## config.mk

```make
export PLATFORM = asap7
export DESIGN_NAME = seg7_scan_driver
export DESIGN_NICKNAME = d
export VERILOG_FILES = /design/src/rtl/seg7_scan_driver.sv
export SDC_FILE = /design/constraint.sdc
export NUM_CORES = 1
export LEC_CHECK = 0
export ABC_AREA = 0
export BUFFER_PORTS_ARGS = -buffer_cell BUFx2_ASAP7_75t_R
export CORE_MARGIN = 0.5
export CORE_UTILIZATION = 40
export CORNER = BC
export CTS_CLUSTER_DIAMETER = 5
export CTS_CLUSTER_SIZE = 25
export DETAILED_ROUTE_END_ITERATION = 7
export PLACE_DENSITY = 0.75
export SETUP_SLACK_MARGIN = 40.0
export SYNTH_ARGS = -nofsm -noshare
export SYNTH_HDL_FRONTEND = slang
export SYNTH_SLANG_ARGS = --single-unit
```

## constraint.sdc

```tcl
# times in ps, capacitances in fF
create_clock -name CLK -period 220 [get_ports CLK]
set_input_delay 33 -clock CLK [delete_from_list [all_inputs] [get_ports CLK]]
set_output_delay 33 -clock CLK [all_outputs]
set_load 3 [all_outputs]
```

## src/rtl/seg7_scan_driver.sv

```systemverilog
// seg7_scan_driver: time-multiplexed common-anode 7-segment driver.
// Latches a packed hex word plus decimal points and scans the digits one at
// a time. Supports leading-zero blanking, per-digit blinking and a strobe
// at the start of each scan frame.
module seg7_scan_driver #(
  parameter int DIGITS       = 4,
  parameter int REFRESH_DIV  = 100000,
  parameter int BLINK_FRAMES = 64
) (
  input  logic                  CLK,
  input  logic                  RST,
  input  logic [4*DIGITS-1:0]   DATA,
  input  logic [DIGITS-1:0]     DP_IN,
  input  logic                  LOAD,
  input  logic                  EN,
  input  logic                  BLANK_LZ,
  input  logic [DIGITS-1:0]     BLINK_MASK,
  output logic [DIGITS-1:0]     AN,
  output logic [7:0]            SEG,
  output logic                  FRAME
);

  localparam int PRE_W = $clog2(REFRESH_DIV);
  localparam int IDX_W = (DIGITS > 1) ? $clog2(DIGITS) : 1;
  localparam int FRM_W = (BLINK_FRAMES > 1) ? $clog2(BLINK_FRAMES) : 1;

  localparam logic [PRE_W-1:0] PRE_MAX = PRE_W'(REFRESH_DIV - 1);
  localparam logic [IDX_W-1:0] IDX_MAX = IDX_W'(DIGITS - 1);
  localparam logic [FRM_W-1:0] FRM_MAX = FRM_W'(BLINK_FRAMES - 1);

  logic [PRE_W-1:0]    prescaler_q, prescaler_d;
  logic [IDX_W-1:0]    idx_q, idx_d;
  logic [FRM_W-1:0]    frame_cnt_q, frame_cnt_d;
  logic                phase_q, phase_d;
  logic                frame_pend_q, frame_pend_d;
  logic [4*DIGITS-1:0] data_q, data_d;
  logic [DIGITS-1:0]   dp_q, dp_d;
  logic [DIGITS-1:0]   an_q, an_d;
  logic [7:0]          seg_q, seg_d;
  logic                frame_q, frame_d;

  logic                prescaler_wrap;
  logic                idx_wrap;
  logic                frame_cnt_wrap;
  logic [3:0]          cur_nibble;
  logic                cur_dp;
  logic                cur_blink;
  logic                cur_lz;
  logic [DIGITS-1:0]   lz_mask;
  logic                all_zero;

  // Hex nibble to active-low g..a segment pattern.
  function automatic logic [6:0] hex_to_seg(input logic [3:0] n);
    logic [6:0] s;
    case (n)
      4'h0: s = 7'h40;
      4'h1: s = 7'h79;
      4'h2: s = 7'h24;
      4'h3: s = 7'h30;
      4'h4: s = 7'h19;
      4'h5: s = 7'h12;
      4'h6: s = 7'h02;
      4'h7: s = 7'h78;
      4'h8: s = 7'h00;
      4'h9: s = 7'h10;
      4'hA: s = 7'h08;
      4'hB: s = 7'h03;
      4'hC: s = 7'h46;
      4'hD: s = 7'h21;
      4'hE: s = 7'h06;
      default: s = 7'h0E;
    endcase
    return s;
  endfunction

  // Next state of the prescaler, digit index, frame/blink counters and display latch.
  always_comb begin
    prescaler_wrap = (prescaler_q == PRE_MAX);
    idx_wrap       = prescaler_wrap && (idx_q == IDX_MAX);
    frame_cnt_wrap = idx_wrap && (frame_cnt_q == FRM_MAX);

    prescaler_d = prescaler_wrap ? '0 : prescaler_q + PRE_W'(1);

    idx_d = idx_q;
    if (prescaler_wrap) begin
      idx_d = (idx_q == IDX_MAX) ? '0 : idx_q + IDX_W'(1);
    end

    frame_cnt_d = frame_cnt_q;
    if (idx_wrap) begin
      frame_cnt_d = frame_cnt_wrap ? '0 : frame_cnt_q + FRM_W'(1);
    end

    phase_d      = phase_q ^ frame_cnt_wrap;
    frame_pend_d = idx_wrap;
    data_d       = LOAD ? DATA  : data_q;
    dp_d         = LOAD ? DP_IN : dp_q;
  end

  // Select the active digit's latched data and mark digits that are leading zeros.
  always_comb begin
    cur_nibble = '0;
    cur_dp     = 1'b0;
    cur_blink  = 1'b0;
    cur_lz     = 1'b0;
    lz_mask    = '0;
    all_zero   = 1'b1;
    for (int i = DIGITS - 1; i >= 0; i--) begin
      all_zero   = all_zero && (data_q[4*i +: 4] == 4'h0);
      lz_mask[i] = all_zero && (i != 0);
    end
    for (int i = 0; i < DIGITS; i++) begin
      if (idx_q == IDX_W'(i)) begin
        cur_nibble = data_q[4*i +: 4];
        cur_dp     = dp_q[i];
        cur_blink  = BLINK_MASK[i];
        cur_lz     = lz_mask[i];
      end
    end
  end

  // Output pattern for the next cycle: enable, then blink, then blanking, then decode.
  always_comb begin
    an_d    = '1;
    seg_d   = 8'hFF;
    frame_d = frame_pend_q;
    if (EN) begin
      for (int i = 0; i < DIGITS; i++) begin
        an_d[i] = (idx_q != IDX_W'(i));
      end
      if (phase_q && cur_blink) begin
        seg_d = 8'hFF;
      end else if (BLANK_LZ && cur_lz) begin
        seg_d = {~cur_dp, 7'h7F};
      end else begin
        seg_d = {~cur_dp, hex_to_seg(cur_nibble)};
      end
    end
  end

  // State and registered outputs, cleared by synchronous reset.
  always_ff @(posedge CLK) begin
    if (RST) begin
      prescaler_q  <= '0;
      idx_q        <= '0;
      frame_cnt_q  <= '0;
      phase_q      <= 1'b0;
      frame_pend_q <= 1'b0;
      data_q       <= '0;
      dp_q         <= '0;
      an_q         <= '1;
      seg_q        <= 8'hFF;
      frame_q      <= 1'b0;
    end else begin
      prescaler_q  <= prescaler_d;
      idx_q        <= idx_d;
      frame_cnt_q  <= frame_cnt_d;
      phase_q      <= phase_d;
      frame_pend_q <= frame_pend_d;
      data_q       <= data_d;
      dp_q         <= dp_d;
      an_q         <= an_d;
      seg_q        <= seg_d;
      frame_q      <= frame_d;
    end
  end

  assign AN    = an_q;
  assign SEG   = seg_q;
  assign FRAME = frame_q;

endmodule

```

==> results of run 1 <==
## synth_stat cells
| cell type | count |
|---|---|
| AO21x1 | 3 |
| OA31x2 | 1 |
| AND4x1 | 3 |
| OR5x1 | 5 |
| BUFx6f | 1 |
| INVx1 | 28 |
| AND3x1 | 21 |
| AO211x2 | 5 |
| DFFHQNx1 | 60 |
| OR4x1 | 4 |
| AOI211x1 | 3 |
| MAJx2 | 1 |
| AOI21x1 | 1 |
| OAI21x1 | 8 |
| OR3x4 | 2 |
| AO221x1 | 5 |
| AND5x1 | 2 |
| AND2x4 | 1 |
| OR2x2 | 9 |
| OA222x2 | 1 |
| BUFx3 | 3 |
| OR4x2 | 2 |
| AOI22x1 | 1 |
| NAND2x1 | 49 |
| OA211x2 | 31 |
| XOR2x2 | 3 |
| BUFx2 | 12 |
| OR2x4 | 2 |
| NOR2x1 | 10 |
| AND2x2 | 14 |
| OR3x2 | 1 |
| XNOR2x2 | 3 |
| OR3x1 | 13 |
## power by group through the flow
stage          Combinational (mW)  Clock (mW)  Sequential, mW
2_1_floorplan              0.0773           0           0.452
3_3_place_gp               0.0995           0           0.452
3_5_place_dp                0.100           0           0.452
4_1_cts                     0.105       0.328           0.436
5_1_grt                     0.110       0.340           0.437
6_report                    0.105       0.324           0.436
## cells in the final DEF (no fill, tap or decap), drive strengths merged, types with 5 or more instances in the layout
master and instances:
OR2 11, OR3 16, INV 30, DFFHQN 60, OR5 5, NOR2 11
OR4 6, AND3 21, BUF 83, AND2 15, AO221 5, OAI21 8
NAND2 49, AO211 5, OA211 31
## repair_timing
item,4_1_cts,5_1_grt
resized for setup,16,2
setup buffers,16,1
pin swaps,17,10
endpoints found under the setup margin,29,31
gates cloned,3,0
## routing by layer
metal  track usage (%)  part of all wire, %
M7                   0                    0
M6                   0                    0
M5                2.35                  2.5
M4                2.96                  8.1
M3                14.7                   49
M2                15.7                   40
## through the flow
| step | util, % | cells | setup slack, ps | total power, mW |
|---|---|---|---|---|
| 2_1_floorplan | - | 308 | -1.23 | 0.529 |
| 3_3_place_gp | 45.9 | 417 | 12.7 | 0.551 |
| 3_5_place_dp | 45.9 | 417 | 10.9 | 0.552 |
| 4_1_cts | 49.7 | 451 | 19.7 | 0.868 |
| 5_1_grt | 49.9 | 452 | 15.8 | 0.887 |
| 6_report | 49.9 | 452 | 20.4 | 0.865 |
## critical path: cells and delay by family, from the launching register on
kind	cells	cell delay, ps
simple gates	4	125
flops	1	41
xor+xnor	1	27
## state kept, by name, summed over array words and instances (netlist names)
signal       cells
AN               4
FRAME            1
SEG              8
data_q          16
dp_q             4
frame_cnt_q      6
frame_d          1
idx_q            2
phase_q          1
prescaler_q     17
## kinds of logic after synthesis
logic type | Yosys count
AND/OR/NAND/NOR | 138
flip-flops | 60
AO/OA/AOI/OAI | 59
buffers and inverters | 44
XOR/XNOR | 6
adder cells (fa/ha/maj) | 1
## cell type report
class                           count  area share [%]
Multi-Input combinational cell    205            43.8
Inverter                           28            2.59
Sequential cell                    60            34.6
Tap cell                           74            4.27
Clock inverter                      2           0.288
Clock buffer                       13            3.08
Timing Repair Buffer               70            11.4
## worst max-delay path by stage
stage                   start         endpoint  slack, ps  cells past startpoint
2_1_floorplan  prescaler_q[0]  prescaler_q[16]         -1                      6
3_3_place_gp   prescaler_q[0]  prescaler_q[16]         13                      5
3_5_place_dp   prescaler_q[0]  prescaler_q[16]         11                      5
4_1_cts        prescaler_q[4]          phase_q         20                      6
5_1_grt        prescaler_q[0]          phase_q         16                      6
6_report       prescaler_q[0]  prescaler_q[16]         20                      5
==> flow_summary.yaml, run 1 <==
detailed_routing:
  wl_per_cell_um: 1.58
  route.m3.wl_um: 347
  antenna_left: 0
  drt_first_pass_iters: 4
  m2_length_um: 289
  drt_wl_total_um: 714
  wl_m4_um: 58
  drt-vias-per-instance: 6.34
  drc: 0
  vias: 2866
  first_iter_violations: 62
synth:
  synth_comb_area_leader: "simple AND/OR/NAND/NOR gates"
  synth_area_um2: 41.6
  synth_xor_area_share_pct: 2.31
  synth_area_leaders: "DFFHQNx1, NAND2x1, OA211x2"
  yosys.area.top_type: "DFFHQNx1"
  netlist_instances: 308
  synth-seq-cells: 60
  synth_seq_area_share_pct: 42.0
  avgSynthCellArea_um2: 0.135
  synthSimpleGateAreaFrac_pct: 30.4
  yosys_warnings: 1
  synth_top_area_share_pct: 42.0
  syn-num-nets: 337
  synth.distinct_cells: 33
  synthAdderAreaFrac_pct: 0.315
  synth_compound_area_share_pct: 18.9
power_and_ir_drop:
  p_leak_nw: 34.1
  p_comb_share_pct: 12.1
  ir_drop_mv: 7.21
  swShare_pct: 24.7
  cellPowerDensity_mw_per_mm2: 17100
  internal-power_mw: 0.652
  p_clk_share_pct: 37.5
  p_seq_share_pct: 50.4
  switchingPower_mw: 0.213
run_status:
  run_status: "completed"
floorplan:
  dieWidth_um: 11.2
  fp.dieH_um: 11.2
  core_um2: 101
  ios: 42
  rows: 37
  dieArea_um2: 125
  start_util_pct: 41.1
min_path:
  worstHoldPathType: "in2reg"
  min_from: "DATA[10]"
  whs_endpoint: "data_q[10]"
  hold_depth: 2
finish:
  fin_area_um2: 50.6
  syn2layout_area_growth_pct: 21.5
  drive_above_1_share_pct: 45.0
  regArea_um2: 17.5
  n_antenna_cell: 0
  multi_input_area_um2: 22.2
  nets: 403
  num-fill-cells: 497
setup_path:
  endpoint_kind: "flop"
  critPathLaunchType: "flop"
  crit_type: "reg2reg"
  cp_data_arrival_time_ps: 238
  reg2reg_to: "prescaler_q[16]"
  ff2ff_setup_slack_ps: 20
  crit_chain: "OR5x1 -> OR4x2 -> OR5x1 -> XOR2x2 -> AND2x4"
  path_common_cell: "OR5x1"
  crit_slowest_cell: "OR5x1"
  r2r_start: "prescaler_q[0]"
  required_ps: 259
  cp_max_fo: 4
  max_stage_delay_ps: 42
  ff2ff_path_depth: 5
run:
  drv_cap: 0
timing:
  fin_crit_ps: 200
  slew_headroom_pct: 71.3
  worst_pin_slew_ps: 91.7
  rsz0062_at_grt: "yes"
  setup_viol: 0
  period_share_pct: 90.7
  skew_ps: 3.17
  timing.hold.ws_ps: 5.18
  fin_setup_tns_ps: 0
  max_freq_mhz: 5010
  maxSlewViolCount: 0
  hold_violations: 0
placed_design:
  io_buffers: 41
  dp.final_hpwl_um: 501
  gp_congestion: 0.532
  placed_area_um2: 46.6
grt:
  overflow: 0
  grt_pass1_vias: 2718
  grt_max_degree: 41
  grt_util_all_layers_pct: 7.33
  grt_pass1_wl_um: 1170
clock_tree:
  clk_pin_slew_ps: 23
  cts_root_buf: "BUFx2"
  hold_buffers: 0
  cts_tree: "done"
  htreeDepth: 3
  clock_sinks: 60
  cts_buffers: 9
  clock_path_buffers: 2
  insertion_delay_ps: 46
No activity file was read; power rests on OpenSTA's default activity.
==> inputs of run 2 (changes only) <==
==> constraint.sdc (replaced) <==
# times in ps, capacitances in fF
create_clock -name CLK -period 160 [get_ports CLK]
set_input_delay 24 -clock CLK [delete_from_list [all_inputs] [get_ports CLK]]
set_output_delay 24 -clock CLK [all_outputs]
set_load 3 [all_outputs]
==> flow_summary.yaml, run 2 (same netlist as run 1, synthesis figures left out) <==
grt:
  grt_util_all_layers_pct: 7.94
  overflow: 0
  grt_pass1_vias: 3121
  grt_pass1_wl_um: 1280
  grt_max_degree: 41
timing:
  hold_violations: 0
  setup_ws_ps: -38.3
  period_share_pct: 124
  skew_ps: 3.99
  setup_viol: 33
  max_freq_mhz: 5040
  fin_setup_tns_ps: -784
  fin_crit_ps: 198
  slew_headroom_pct: 84.1
  maxSlewViolCount: 0
  rsz0062_at_grt: "yes"
  worst_pin_slew_ps: 50.9
floorplan:
  rows: 37
  start_util_pct: 41.1
  ios: 42
  dieArea_um2: 125
  fp.dieH_um: 11.2
  core_um2: 101
  dieWidth_um: 11.2
power_and_ir_drop:
  ir_drop_mv: 9.51
  switchingPower_mw: 0.324
  internal-power_mw: 1.04
  cellPowerDensity_mw_per_mm2: 23400
  p_comb_share_pct: 13.7
  p_leak_nw: 44.0
  p_clk_share_pct: 42.5
  p_seq_share_pct: 43.8
  swShare_pct: 23.7
  power_mw: 1.36
detailed_routing:
  wl_per_cell_um: 1.47
  first_iter_violations: 109
  antenna_left: 0
  route.m3.wl_um: 401
  drt_wl_total_um: 773
  drc: 0
  drt_first_pass_iters: 4
  drt-vias-per-instance: 6.10
  vias: 3204
  m2_length_um: 294
  wl_m4_um: 65
finish:
  mostFrequentLayoutCell: "BUFx3"
  top_register: "prescaler_q"
  nets: 475
  n_antenna_cell: 0
  drive_above_1_share_pct: 55.0
  num-fill-cells: 502
  largest_reg_flops: 17
  final_cell_mix: "BUFx3, DFFHQNx1, BUFx2"
  final_util_pct: 57.5
  syn2layout_area_growth_pct: 40.2
min_path:
  hold_depth: 3
  min_from: "DATA[15]"
  worstHoldPathType: "in2reg"
  whs_endpoint: "data_q[15]"
clock_tree:
  clock_path_buffers: 2
  clk_pin_slew_ps: 27
  cts_root_buf: "BUFx2"
  cts_tree: "done"
  insertion_delay_ps: 46
  clock_sinks: 60
  cts_buffers: 9
  htreeDepth: 3
setup_path:
  crit_type: "reg2reg"
  max_stage_delay_ps: 41
  cp_max_fo: 3
  crit_slowest_cell: "DFFHQNx1"
  crit_chain: "OR5x1 -> BUFx3 -> OR3x1 -> OR4x1 -> XOR2x2 -> AND2x2"
  ff2ff_path_depth: 6
  ff2ff_setup_slack_ps: -38
  endpoint_kind: "flop"
  cp_data_arrival_time_ps: 237
  critPathLaunchType: "flop"
  r2r_start: "prescaler_q[0]"
  required_ps: 199
  reg2reg_to: "phase_q"
run_status:
  violations: "negative setup slack"
  run_status: "finished with violations"
placed_design:
  dp.final_hpwl_um: 539
  gp_congestion: 0.538
  io_buffers: 41
run:
  drv_cap: 0
## run 2: final cells by class
class | count | area (um2) | area share, %
clock buffers | 14 | 2.11 | 3.62
clock inverters | 2 | 0.175 | 0.300
inverters | 28 | 1.34 | 2.30
multi-input cells | 204 | 22.6 | 38.8
flip-flops and latches | 60 | 17.5 | 30.0
well taps | 74 | 2.16 | 3.70
repair buffers | 143 | 12.5 | 21.3
## run 2: worst max-delay path: cells and delay by family, from the launching register on
kind	cells	cell delay (ps)
DFF	1	41
xor gates and xnor gates	1	25
buffers and inverters	1	17
and+or+nand+nor	4	106
## run 2: how the worst max path moves through the flow
stage,end,startpoint,slack [ps]
detailed placement,prescaler_q[16],prescaler_q[0],-43
global placement,prescaler_q[16],prescaler_q[0],-40
floorplan,prescaler_q[16],prescaler_q[0],-61
CTS,prescaler_q[10],prescaler_q[4],-37
finish,phase_q,prescaler_q[0],-38
global route,prescaler_q[10],prescaler_q[4],-43
## run 2: per-stage QoR
stage	instances	instance area, um2	hold WS, ps	worst slack [ps]
2_1_floorplan	308	42.1	32.7	-61.1
3_3_place_gp	470	51.7	33.1	-40.4
3_5_place_dp	470	51.7	33.3	-42.9
4_1_cts	520	57.8	1.19	-36.5
5_1_grt	525	58.4	4.64	-43.0
6_report	525	58.4	6.89	-38.3
## run 2: repair_timing
action,in CTS,in global routing
setup endpoints to repair,49,50
setup buffers,11,4
pin swaps,28,12
hold buffers,21,1
gates resized for setup,37,4
hold endpoints to repair,21,1
gates cloned,2,0
## run 2: power by group through the flow
stage | combinational [mW] | clock, mW | sequential [mW]
final | 0.187 | 0.579 | 0.597
after global placement | 0.161 | 0 | 0.619
after global routing | 0.195 | 0.599 | 0.598
after CTS | 0.185 | 0.583 | 0.597
after detailed placement | 0.162 | 0 | 0.619
after floorplan | 0.108 | 0 | 0.621
## run 2: metal layers
layer | global-route usage, % | share of wire, % | up-vias
M1 | - | - | 1349
M2 | 16.8 | 38 | 1672
M3 | 17.0 | 52 | 157
M4 | 2.38 | 8.4 | 26
M5 | 2.22 | 1.6 | 0
M6 | 0 | 0 | 0
M7 | 0 | 0 | -
